File: src/rtl/counter_sched_if.sv
// counter_sched_if: requester/counter-facing signal bundle of the counter
// scheduler. The slave modport is the scheduler itself; the master modport is
// the environment (requesters plus the shared counter's output).
interface counter_sched_if #(
  parameter int NREQ = 4,
  parameter int CW   = 4
) ();
  logic [NREQ-1:0]    req;
  logic [NREQ*CW-1:0] target;
  logic [CW-1:0]      cnt_in;
  logic               cnt_clr;
  logic               cnt_en;
  logic [NREQ-1:0]    grant;
  logic [NREQ-1:0]    done;
  logic               busy;
  logic               err;

  modport master (
    output req, target, cnt_in,
    input  cnt_clr, cnt_en, grant, done, busy, err
  );

  modport slave (
    input  req, target, cnt_in,
    output cnt_clr, cnt_en, grant, done, busy, err
  );
endinterface

File: src/rtl/counter_sched.sv
// counter_sched: round-robin scheduler sharing one 4-bit up-counter among
// NREQ requesters. The owner's target is latched at grant, the counter is
// cleared for one cycle, enabled until it matches the target, then the owner
// gets a one-cycle done pulse.
// Optional feature macro: COUNTER_SCHED_WATCHDOG_EN -- adds a RUN-cycle
// watchdog that pulses err and abandons the grant if the counter never
// reaches the target. Without it err is tied low and RUN waits forever.
module counter_sched #(
  parameter int NREQ = 4,
  parameter int CW   = 4
) (
  input  logic             clk,
  input  logic             reset,
  counter_sched_if.slave   bus
);

  localparam int IW = (NREQ > 1) ? $clog2(NREQ) : 1;
  localparam logic [IW:0] NREQ_W = (IW+1)'(NREQ);

  localparam logic [1:0] S_IDLE  = 2'd0;
  localparam logic [1:0] S_CLEAR = 2'd1;
  localparam logic [1:0] S_RUN   = 2'd2;
  localparam logic [1:0] S_DONE  = 2'd3;

`ifdef COUNTER_SCHED_WATCHDOG_EN
  // RUN may last at most 2^CW+1 cycles (counter 0..2^CW-1 plus the match
  // cycle); the counter value 2^CW marks the last allowed RUN cycle.
  localparam logic [CW+1:0] WD_LIMIT = {2'b01, {CW{1'b0}}};
`endif

  logic [1:0]      state_q, state_d;
  logic [IW-1:0]   own_q, own_d;
  logic [IW-1:0]   ptr_q, ptr_d;
  logic [NREQ-1:0] grant_q, grant_d;
  logic [NREQ-1:0] done_q, done_d;
  logic            clr_q, clr_d;
  logic            busy_q, busy_d;
  logic [CW-1:0]   tgt_q;
  logic [CW-1:0]   tgt_sel;
  logic            tgt_ld;

  logic [NREQ-1:0] rot;
  logic [IW:0]     win_sum;
  logic [IW-1:0]   win_idx;
  logic            win_found;
  logic            own_req;
  logic            match;
  logic            timeout;

`ifdef COUNTER_SCHED_WATCHDOG_EN
  logic [CW+1:0]   wd_q, wd_d;
  logic            err_q, err_d;
`endif

  // Index of the requester after i, wrapping at NREQ.
  function automatic logic [IW-1:0] next_idx(input logic [IW-1:0] i);
    logic [IW:0] n;
    n = {1'b0, i} + 1'b1;
    return (n == NREQ_W) ? '0 : n[IW-1:0];
  endfunction

  assign own_req = bus.req[own_q];
  assign match   = (bus.cnt_in == tgt_q);

`ifdef COUNTER_SCHED_WATCHDOG_EN
  assign timeout = (state_q == S_RUN) && (wd_q == WD_LIMIT);
`else
  assign timeout = 1'b0;
`endif

  // Round-robin pick: rotate requests so the search start sits at bit 0,
  // take the lowest set bit, then map it back to an absolute index.
  always_comb begin
    rot       = (bus.req >> ptr_q) | (bus.req << (NREQ_W - {1'b0, ptr_q}));
    win_found = 1'b0;
    win_sum   = '0;
    for (int k = NREQ - 1; k >= 0; k--) begin
      if (rot[k]) begin
        win_found = 1'b1;
        win_sum   = {1'b0, ptr_q} + (IW+1)'(k);
      end
    end
    win_idx = (win_sum >= NREQ_W) ? IW'(win_sum - NREQ_W) : IW'(win_sum);
  end

  // Select the winner's target slice for latching at grant time.
  always_comb begin
    tgt_sel = '0;
    for (int i = 0; i < NREQ; i++) begin
      if (win_idx == IW'(i)) tgt_sel = bus.target[i*CW +: CW];
    end
  end

  // Scheduler next-state logic: grant, clear, run, complete or abort.
  always_comb begin
    state_d = state_q;
    own_d   = own_q;
    ptr_d   = ptr_q;
    grant_d = grant_q;
    done_d  = '0;
    clr_d   = 1'b0;
    tgt_ld  = 1'b0;
`ifdef COUNTER_SCHED_WATCHDOG_EN
    wd_d    = wd_q;
    err_d   = 1'b0;
`endif
    case (state_q)
      S_IDLE: begin
        if (win_found) begin
          state_d          = S_CLEAR;
          own_d            = win_idx;
          grant_d          = '0;
          grant_d[win_idx] = 1'b1;
          clr_d            = 1'b1;
          tgt_ld           = 1'b1;
`ifdef COUNTER_SCHED_WATCHDOG_EN
          wd_d             = '0;
`endif
        end
      end
      S_CLEAR: begin
        if (!own_req) begin
          // Owner withdrew before counting started.
          state_d = S_IDLE;
          grant_d = '0;
          ptr_d   = next_idx(own_q);
        end else begin
          state_d = S_RUN;
        end
      end
      S_RUN: begin
        if (!own_req) begin
          // Owner withdrew mid-count: release without a done pulse.
          state_d = S_IDLE;
          grant_d = '0;
          ptr_d   = next_idx(own_q);
        end else if (match) begin
          state_d       = S_DONE;
          done_d[own_q] = 1'b1;
        end
`ifdef COUNTER_SCHED_WATCHDOG_EN
        else if (timeout) begin
          // Counter never reached the target: give up on this owner.
          state_d = S_IDLE;
          grant_d = '0;
          ptr_d   = next_idx(own_q);
          err_d   = 1'b1;
        end else begin
          wd_d = wd_q + 1'b1;
        end
`endif
      end
      S_DONE: begin
        state_d = S_IDLE;
        grant_d = '0;
        ptr_d   = next_idx(own_q);
      end
      default: begin
        state_d = S_IDLE;
        grant_d = '0;
      end
    endcase
    busy_d = (state_d != S_IDLE);
  end

  // Control registers; reset returns to IDLE and restarts the search at 0.
  always_ff @(posedge clk or posedge reset) begin
    if (reset) begin
      state_q <= S_IDLE;
      own_q   <= '0;
      ptr_q   <= '0;
      grant_q <= '0;
      done_q  <= '0;
      clr_q   <= 1'b0;
      busy_q  <= 1'b0;
    end else begin
      state_q <= state_d;
      own_q   <= own_d;
      ptr_q   <= ptr_d;
      grant_q <= grant_d;
      done_q  <= done_d;
      clr_q   <= clr_d;
      busy_q  <= busy_d;
    end
  end

  // Target is data: captured once per grant, never reset.
  always_ff @(posedge clk) begin
    if (tgt_ld) tgt_q <= tgt_sel;
  end

`ifdef COUNTER_SCHED_WATCHDOG_EN
  // Watchdog RUN-cycle counter and its one-cycle error pulse.
  always_ff @(posedge clk or posedge reset) begin
    if (reset) begin
      wd_q  <= '0;
      err_q <= 1'b0;
    end else begin
      wd_q  <= wd_d;
      err_q <= err_d;
    end
  end

  assign bus.err = err_q;
`else
  assign bus.err = 1'b0;
`endif

  // Enable is combinational so an abort or match stops the counter at once.
  assign bus.cnt_en  = (state_q == S_RUN) && own_req && !match && !timeout;
  assign bus.cnt_clr = clr_q;
  assign bus.grant   = grant_q;
  assign bus.done    = done_q;
  assign bus.busy    = busy_q;

endmodule
File: src/flat_wrapper.sv
// flat-port wrapper written by rule: the top's interface ports become plain ports
module counter_sched_flat 
#(
  parameter int NREQ = 4,
  parameter int CW   = 4
)
  (clk, reset, bus_req, bus_target, bus_cnt_in, bus_cnt_clr, bus_cnt_en, bus_grant, bus_done, bus_busy, bus_err);
  counter_sched_if #(.NREQ(NREQ), .CW(CW)) bus_i ();
  input  logic clk;
  input  logic reset;
  input wire logic [$bits(bus_i.req)-1:0] bus_req;
  input wire logic [$bits(bus_i.target)-1:0] bus_target;
  input wire logic [$bits(bus_i.cnt_in)-1:0] bus_cnt_in;
  output wire logic [$bits(bus_i.cnt_clr)-1:0] bus_cnt_clr;
  output wire logic [$bits(bus_i.cnt_en)-1:0] bus_cnt_en;
  output wire logic [$bits(bus_i.grant)-1:0] bus_grant;
  output wire logic [$bits(bus_i.done)-1:0] bus_done;
  output wire logic [$bits(bus_i.busy)-1:0] bus_busy;
  output wire logic [$bits(bus_i.err)-1:0] bus_err;
  assign bus_i.req = bus_req;
  assign bus_i.target = bus_target;
  assign bus_i.cnt_in = bus_cnt_in;
  assign bus_cnt_clr = bus_i.cnt_clr;
  assign bus_cnt_en = bus_i.cnt_en;
  assign bus_grant = bus_i.grant;
  assign bus_done = bus_i.done;
  assign bus_busy = bus_i.busy;
  assign bus_err = bus_i.err;
  counter_sched #(.NREQ(NREQ), .CW(CW)) u_core (.clk(clk), .reset(reset), .bus(bus_i));
endmodule
File: config.mk
export PLATFORM = asap7
export DESIGN_NAME = counter_sched_flat
export DESIGN_NICKNAME = d
export VERILOG_FILES = /design/src/rtl/counter_sched_if.sv /design/src/rtl/counter_sched.sv /design/src/flat_wrapper.sv
export SDC_FILE = /design/constraint.sdc
export NUM_CORES = 1
export LEC_CHECK = 0
export BUFFER_PORTS_ARGS = -buffer_cell BUFx2_ASAP7_75t_R
export CELL_PAD_IN_SITES_DETAIL_PLACEMENT = 1
export CELL_PAD_IN_SITES_GLOBAL_PLACEMENT = 1
export CORE_MARGIN = 1.2
export CORE_UTILIZATION = 35
export CORNER = BC
export CTS_CLUSTER_SIZE = 16
export DETAILED_ROUTE_END_ITERATION = 10
export MAX_ROUTING_LAYER = M5
export PLACE_DENSITY = 0.69
export SYNTH_ARGS = -nofsm -noshare
export SYNTH_HDL_FRONTEND = slang
export SYNTH_SLANG_ARGS = --single-unit
export TNS_END_PERCENT = 1
File: constraint.sdc
# times in ps, capacitances in fF
create_clock -name clk -period 240 [get_ports clk]
set_input_delay 12 -clock clk [delete_from_list [all_inputs] [get_ports clk]]
set_output_delay 12 -clock clk [all_outputs]
set_load 2 [all_outputs]
==> results of run 1 <==
## synthesized netlist by cell type
library cell	instances	area [µm²]
OAI21x1	5	0.583
OR5x1	1	0.117
AND4x1	1	0.102
XOR2x2	1	0.160
NOR2x1	6	0.525
NAND3x2	1	0.292
BUFx3	1	0.0875
DFFASRHQNx1	16	6.07
NAND2x1	8	0.700
OA21x2	3	0.306
AO221x1	2	0.292
INVx8	1	0.146
INVx1	22	0.962
AOI221x1	2	0.408
BUFx2	6	0.437
OR2x6	1	0.175
AO22x1	1	0.131
OR3x2	1	0.102
OAI22x1	2	0.292
OR3x1	2	0.175
AND2x2	7	0.612
AO221x2	2	0.321
OA31x2	1	0.219
TIELOx1	1	0.0437
AO21x1	8	0.700
XNOR2x2	5	0.802
OA211x2	18	2.10
DFFHQNx1	4	1.17
TIEHIx1	1	0.0437
OR2x2	2	0.175
OR4x1	3	0.306
## final cells by class
| cell class | count | area share [%] |
|---|---|---|
| Clock buffer | 4 | 1.26 |
| Tap cell | 52 | 6.54 |
| Tie cell | 17 | 3.21 |
| Sequential cell | 20 | 31.2 |
| Multi-Input combinational cell | 83 | 41.4 |
| Timing Repair Buffer | 37 | 11.6 |
| Inverter | 23 | 4.78 |
## repair_timing
action | in CTS | in global routing
hold endpoints to repair | 16 | 0
hold buffers | 1 | 0
gates resized for setup | 0 | 0
## power breakdown
group / leakage [nW] / internal [mW] / total (mW) / switching, mW
clock network: 0.174 / 0.0224 / 0.0601 / 0.0377
logic: 8.50 / 0.208 / 0.401 / 0.193
registers: 2.37 / 0.186 / 0.249 / 0.0624
## flip-flops by register name (all words and copies together) (netlist names)
name / cells
u_core.tgt_q: 4
u_core.bus.cnt_clr: 1
u_core.bus.grant: 4
u_core.state_q: 2
u_core.ptr_q: 2
u_core.bus.done: 4
u_core.bus.busy: 1
u_core.own_q: 2
## layer usage
layer / vias up / track usage, % / part of all wire (%)
M7: - / - / 0
M6: 0 / - / 0
M5: 0 / 2.89 / 8.2
M4: 22 / 0.984 / 7.7
M3: 61 / 10.0 / 46
M2: 725 / 11.1 / 38
M1: 545 / - / -
## worst max path at each step
stage / from / endpoint / slack [ps] / depth (start not counted)
finish: u_core.own_q[0]$_DFFE_PP0P_ / bus_cnt_en / 34 / 5
global route: u_core.own_q[0]$_DFFE_PP0P_ / bus_cnt_en / 24 / 5
CTS: u_core.own_q[0]$_DFFE_PP0P_ / bus_cnt_en / 33 / 5
detailed placement: u_core.ptr_q[1]$_DFFE_PP0P_ / u_core.tgt_q[0]$_DFFE_PP_ / 46 / 5
global placement: u_core.ptr_q[1]$_DFFE_PP0P_ / u_core.tgt_q[0]$_DFFE_PP_ / 49 / 5
floorplan: u_core.ptr_q[1]$_DFFE_PP0P_ / u_core.tgt_q[0]$_DFFE_PP_ / 56 / 5
## metrics by stage
step                util (%)  hold WS (ps)  worst slack [ps]  cells  total power [mW]
CTS                     45.6          4.83              32.7    236             0.714
detailed placement      44.9          36.8              46.2    231             0.655
finish                  45.6          5.36              34.3    236             0.710
global placement        44.9          36.3              49.2    231             0.651
floorplan                  -          19.0              56.1    150             0.603
global route            45.6          5.86              24.1    236             0.741
## cells by family (layout without fill, tap and decap cells)
logic type / after synthesis / in the layout / share of synthesized area [%]
flip-flops: 20 / 20 / 39.0
AO/OA/AOI/OAI: 44 / 44 / 28.9
buffers and inverters: 30 / 64 / 8.81
AND/OR/NAND/NOR: 33 / 33 / 17.7
other: 2 / 17 / 0.472
XOR/XNOR: 6 / 6 / 5.19
## tightest hold or removal path, stage by stage
cell and delay, ps:
BUFx2 10, AO21x1 13, AO221x1 16
==> impl_metrics.ini, run 1 <==
[sta]
fin_crit_sh_pct = 85.7
setup_violations = 0
setup_tns_ps = 0
min_period_ps = 206
maxSlewViolCount = 0
hold_viol_final = 0
slew_headroom_pct = 69.5
tightest_slew_ps = 97.5
fmax_mhz = 4860
skew_ps = 4.31
rsz0062_at_grt = no

[worst_setup_path]
critPathBufInv = 1
r2r_end = u_core.tgt_q[0]$_DFFE_PP_
cp_max_fo = 10
reg2reg_from = u_core.ptr_q[1]$_DFFE_PP0P_
crit_type = flip-flop to output port
start_kind = flip-flop
max_stage_delay_ps = 70
r2r_cells = 5
cp_top_family = flip-flops
worstPathCellList = NAND2x1 > OA211x2 > NOR2x1 > AND4x1 > BUFx2
cp.arrival_ps = 194
cp.required_ps = 228
endpoint_kind = output port
critPathSlowestCell = DFFASRHQNx1
rrSetupSlack_ps = 46

[grt]
grt_usage_pct = 6.65
grt_overflow = 0
grt_pass1_vias = 1349
grt_pass1_wl_um = 608
grt_max_degree = 17

[synthesis]
syn_area_um2 = 18.5
synth-seq-cells = 20
synthCells = 135
synth_cell_types = 31
avgSynthCellArea_um2 = 0.137
yosys_warnings = 1
synth-seq-area-share_pct = 39.0

[final_layout]
diodes = 0
area_delta_synth_final_pct = 25.0
layout.nets = 211
finish.instance_area_um2 = 23.2
layout.cells.most_common_list = BUFx2 (41), INVx1 (22), OA211x2 (18)
regArea_um2 = 7.23
drive_above_1_share_pct = 45.7
fillCellCount = 358
multi_input_area_um2 = 9.59
final_common_cell = BUFx2

[routing]
vias_per_cell = 5.73
dr.pass1.iters = 4
m2_length_um = 145
wl_m4_um = 29
wl_um = 378
drt-wirelength-per-cell_um = 1.60
ant_nets = 0
drt_iter0_markers = 22
vias = 1353
drcViolationCount = 0
wl_m3_um = 172

[clocking]
path_clk_slew_ps = 27
cts_tree = done
postCtsSetupBuffers = 0
clock_sinks = 20
htree_levels = 1
cts_buffers = 3
cts_buffer_depth = 2
clk_latency_ps = 35
cts_root_buf = BUFx2

[placed_design]
io_buffers = 36
dp_hpwl_um = 318
gp_congestion = 0.520
placedInstanceArea_um2 = 22.8

[pwr]
power_density_nw_per_um2 = 30600
leakage_nw = 11.0
vdd_drop_max_mv = 4.36

[floorplan]
die_w_um = 9.68
start_util_pct = 36.5
dieArea_um2 = 93.7
coreArea_um2 = 50.8
die_y_um = 9.68
ios = 38
row_count = 26

[min_path]
holdPathStages = 3
min_path_type = input pin to flip-flop
hp-start = bus_target[13]
min_to = u_core.tgt_q[1]$_DFFE_PP_

[status]
outcome = complete, no violations

[run]
cap_violations = 0
Power figures use the tool's default switching activity.
==> run 2, diff against run 1 <==
--- a/config.mk
+++ b/config.mk
@@ -9,12 +9,12 @@
 export CELL_PAD_IN_SITES_DETAIL_PLACEMENT = 1
 export CELL_PAD_IN_SITES_GLOBAL_PLACEMENT = 1
 export CORE_MARGIN = 1.2
-export CORE_UTILIZATION = 35
+export CORE_UTILIZATION = 41
 export CORNER = BC
 export CTS_CLUSTER_SIZE = 16
 export DETAILED_ROUTE_END_ITERATION = 10
 export MAX_ROUTING_LAYER = M5
-export PLACE_DENSITY = 0.69
+export PLACE_DENSITY = 0.79
 export SYNTH_ARGS = -nofsm -noshare
 export SYNTH_HDL_FRONTEND = slang
 export SYNTH_SLANG_ARGS = --single-unit
==> impl_metrics.ini, run 2 (synthesized netlist as in run 1, its figures left out) <==
[status]
outcome = complete, no violations

[floorplan]
dieArea_um2 = 83.3
die_w_um = 9.13
start_util_pct = 43.1
ios = 38
die_y_um = 9.13
row_count = 24
coreArea_um2 = 43.0

[placed_design]
gp_congestion = 0.524
dp_hpwl_um = 312
io_buffers = 36
post-place-ws_ps = 46.5

[clocking]
post_cts_resize_count = 0
cts_buffer_depth = 2
htree_levels = 1
cts_root_buf = BUFx2
postCtsHoldBufs = 1
cts_buffers = 3
cts_tree = done
path_clk_slew_ps = 26
clk_latency_ps = 34
clock_sinks = 20
postCtsSetupBuffers = 0

[final_layout]
layout.cells.most_common_list = BUFx2 (40), INVx1 (22), OA211x2 (18)
area_delta_synth_final_pct = 24.9
diodes = 0
fillCellCount = 322
layout.nets = 211
drive_above_1_share_pct = 45.7
final_common_cell = BUFx2

[worst_setup_path]
r2r_cells = 5
cp.arrival_ps = 193
cp_max_fo = 10
max_stage_delay_ps = 70
critPathSlowestCell = DFFASRHQNx1
worstPathCellList = NAND2x1 > OA211x2 > NOR2x1 > AND4x1 > BUFx2
crit_type = flip-flop to output port
start_kind = flip-flop
endpoint_kind = output port
critPathLaunch = u_core.own_q[0]$_DFFE_PP0P_
reg2reg_from = u_core.own_q[0]$_DFFE_PP0P_
cp.required_ps = 228

[routing]
vias = 1388
ant_nets = 0
wl_um = 375
drcViolationCount = 0
drt-wirelength-per-cell_um = 1.62
vias_per_cell = 5.98
dr.pass1.iters = 3
drt_iter0_markers = 23

[sta]
min_period_ps = 205
skew_ps = 2.71
tightest_slew_ps = 99.1
rsz0062_at_grt = no
fin_crit_sh_pct = 85.4
setup_tns_ps = 0
fin_ws_ps = 35.0
slew_headroom_pct = 69.0
setup_violations = 0
hold_viol_final = 0
fmax_mhz = 4880
maxSlewViolCount = 0

[pwr]
power_density_nw_per_um2 = 31300
leakage_nw = 11.2
vdd_drop_max_mv = 5.32

[grt]
grt_pass1_vias = 1367
grt_max_degree = 17
grt_overflow = 0
grt_pass1_wl_um = 636
grt_usage_pct = 7.41

[min_path]
hp-start = bus_target[13]
min_path_type = input pin to flip-flop
holdPathStages = 3

[run]
cap_violations = 0
==> run 2: final cells by class <==
class / count / area [µm²] / area share, %
Multi-Input combinational cell: 83 / 9.59 / 41.4
Timing Repair Buffer: 37 / 2.70 / 11.6
Sequential cell: 20 / 7.23 / 31.2
Inverter: 23 / 1.11 / 4.78
Clock buffer: 4 / 0.394 / 1.70
Tap cell: 48 / 1.40 / 6.04
Tie cell: 17 / 0.744 / 3.21
==> run 2: routing by layer <==
| layer | global-route usage (%) | routed length, µm |
|---|---|---|
| M2 | 13.0 | 156 |
| M7 | - | 0 |
| M4 | 1.24 | 20 |
| M3 | 10.5 | 173 |
| M5 | 3.17 | 23 |
| M6 | - | 0 |
==> run 2: path summary, 6_finish.rpt <==
kind | to | slack (ps)
setup / recovery | bus_cnt_en | 35
hold / removal | u_core.tgt_q[1]$_DFFE_PP_ | 4
setup reg to reg | u_core.bus.busy$_DFF_PP0_ | 44
hold reg to reg | u_core.bus.grant[0]$_DFFE_PP0P_ | 38
max in group asynchronous | u_core.own_q[1]$_DFFE_PP0P_ | 214
min in group asynchronous | u_core.bus.cnt_clr$_DFF_PP0_ | 8
==> run 2: stage by stage <==
| stage | cell area, µm² | hold slack (ps) | cells | utilization, % | power [mW] |
|---|---|---|---|---|---|
| after global placement | 22.7 | 36.9 | 227 | 52.7 | 0.648 |
| after detailed placement | 22.7 | 37.2 | 227 | 52.7 | 0.655 |
| after global routing | 23.2 | 2.99 | 232 | 53.8 | 0.758 |
| final | 23.2 | 4.27 | 232 | 53.8 | 0.725 |
| after CTS | 23.2 | 3.77 | 232 | 53.8 | 0.729 |
| after floorplan | 19.2 | 19.0 | 150 | - | 0.603 |
==> run 2: worst max-delay path: cells and delay by family (launching register included) <==
family / cells / cell delay (ps)
buffers and inverters: 1 / 16
and+or+nand+nor: 3 / 42
DFF: 1 / 70
AOI/OAI and AO/OA: 1 / 30
==> run 2: power breakdown <==
part           leakage [nW]  internal (mW)  switching [mW]
Sequential             2.37          0.186          0.0624
Clock                 0.283         0.0358          0.0393
Combinational          8.50          0.208           0.194
Total                  11.2          0.430           0.295
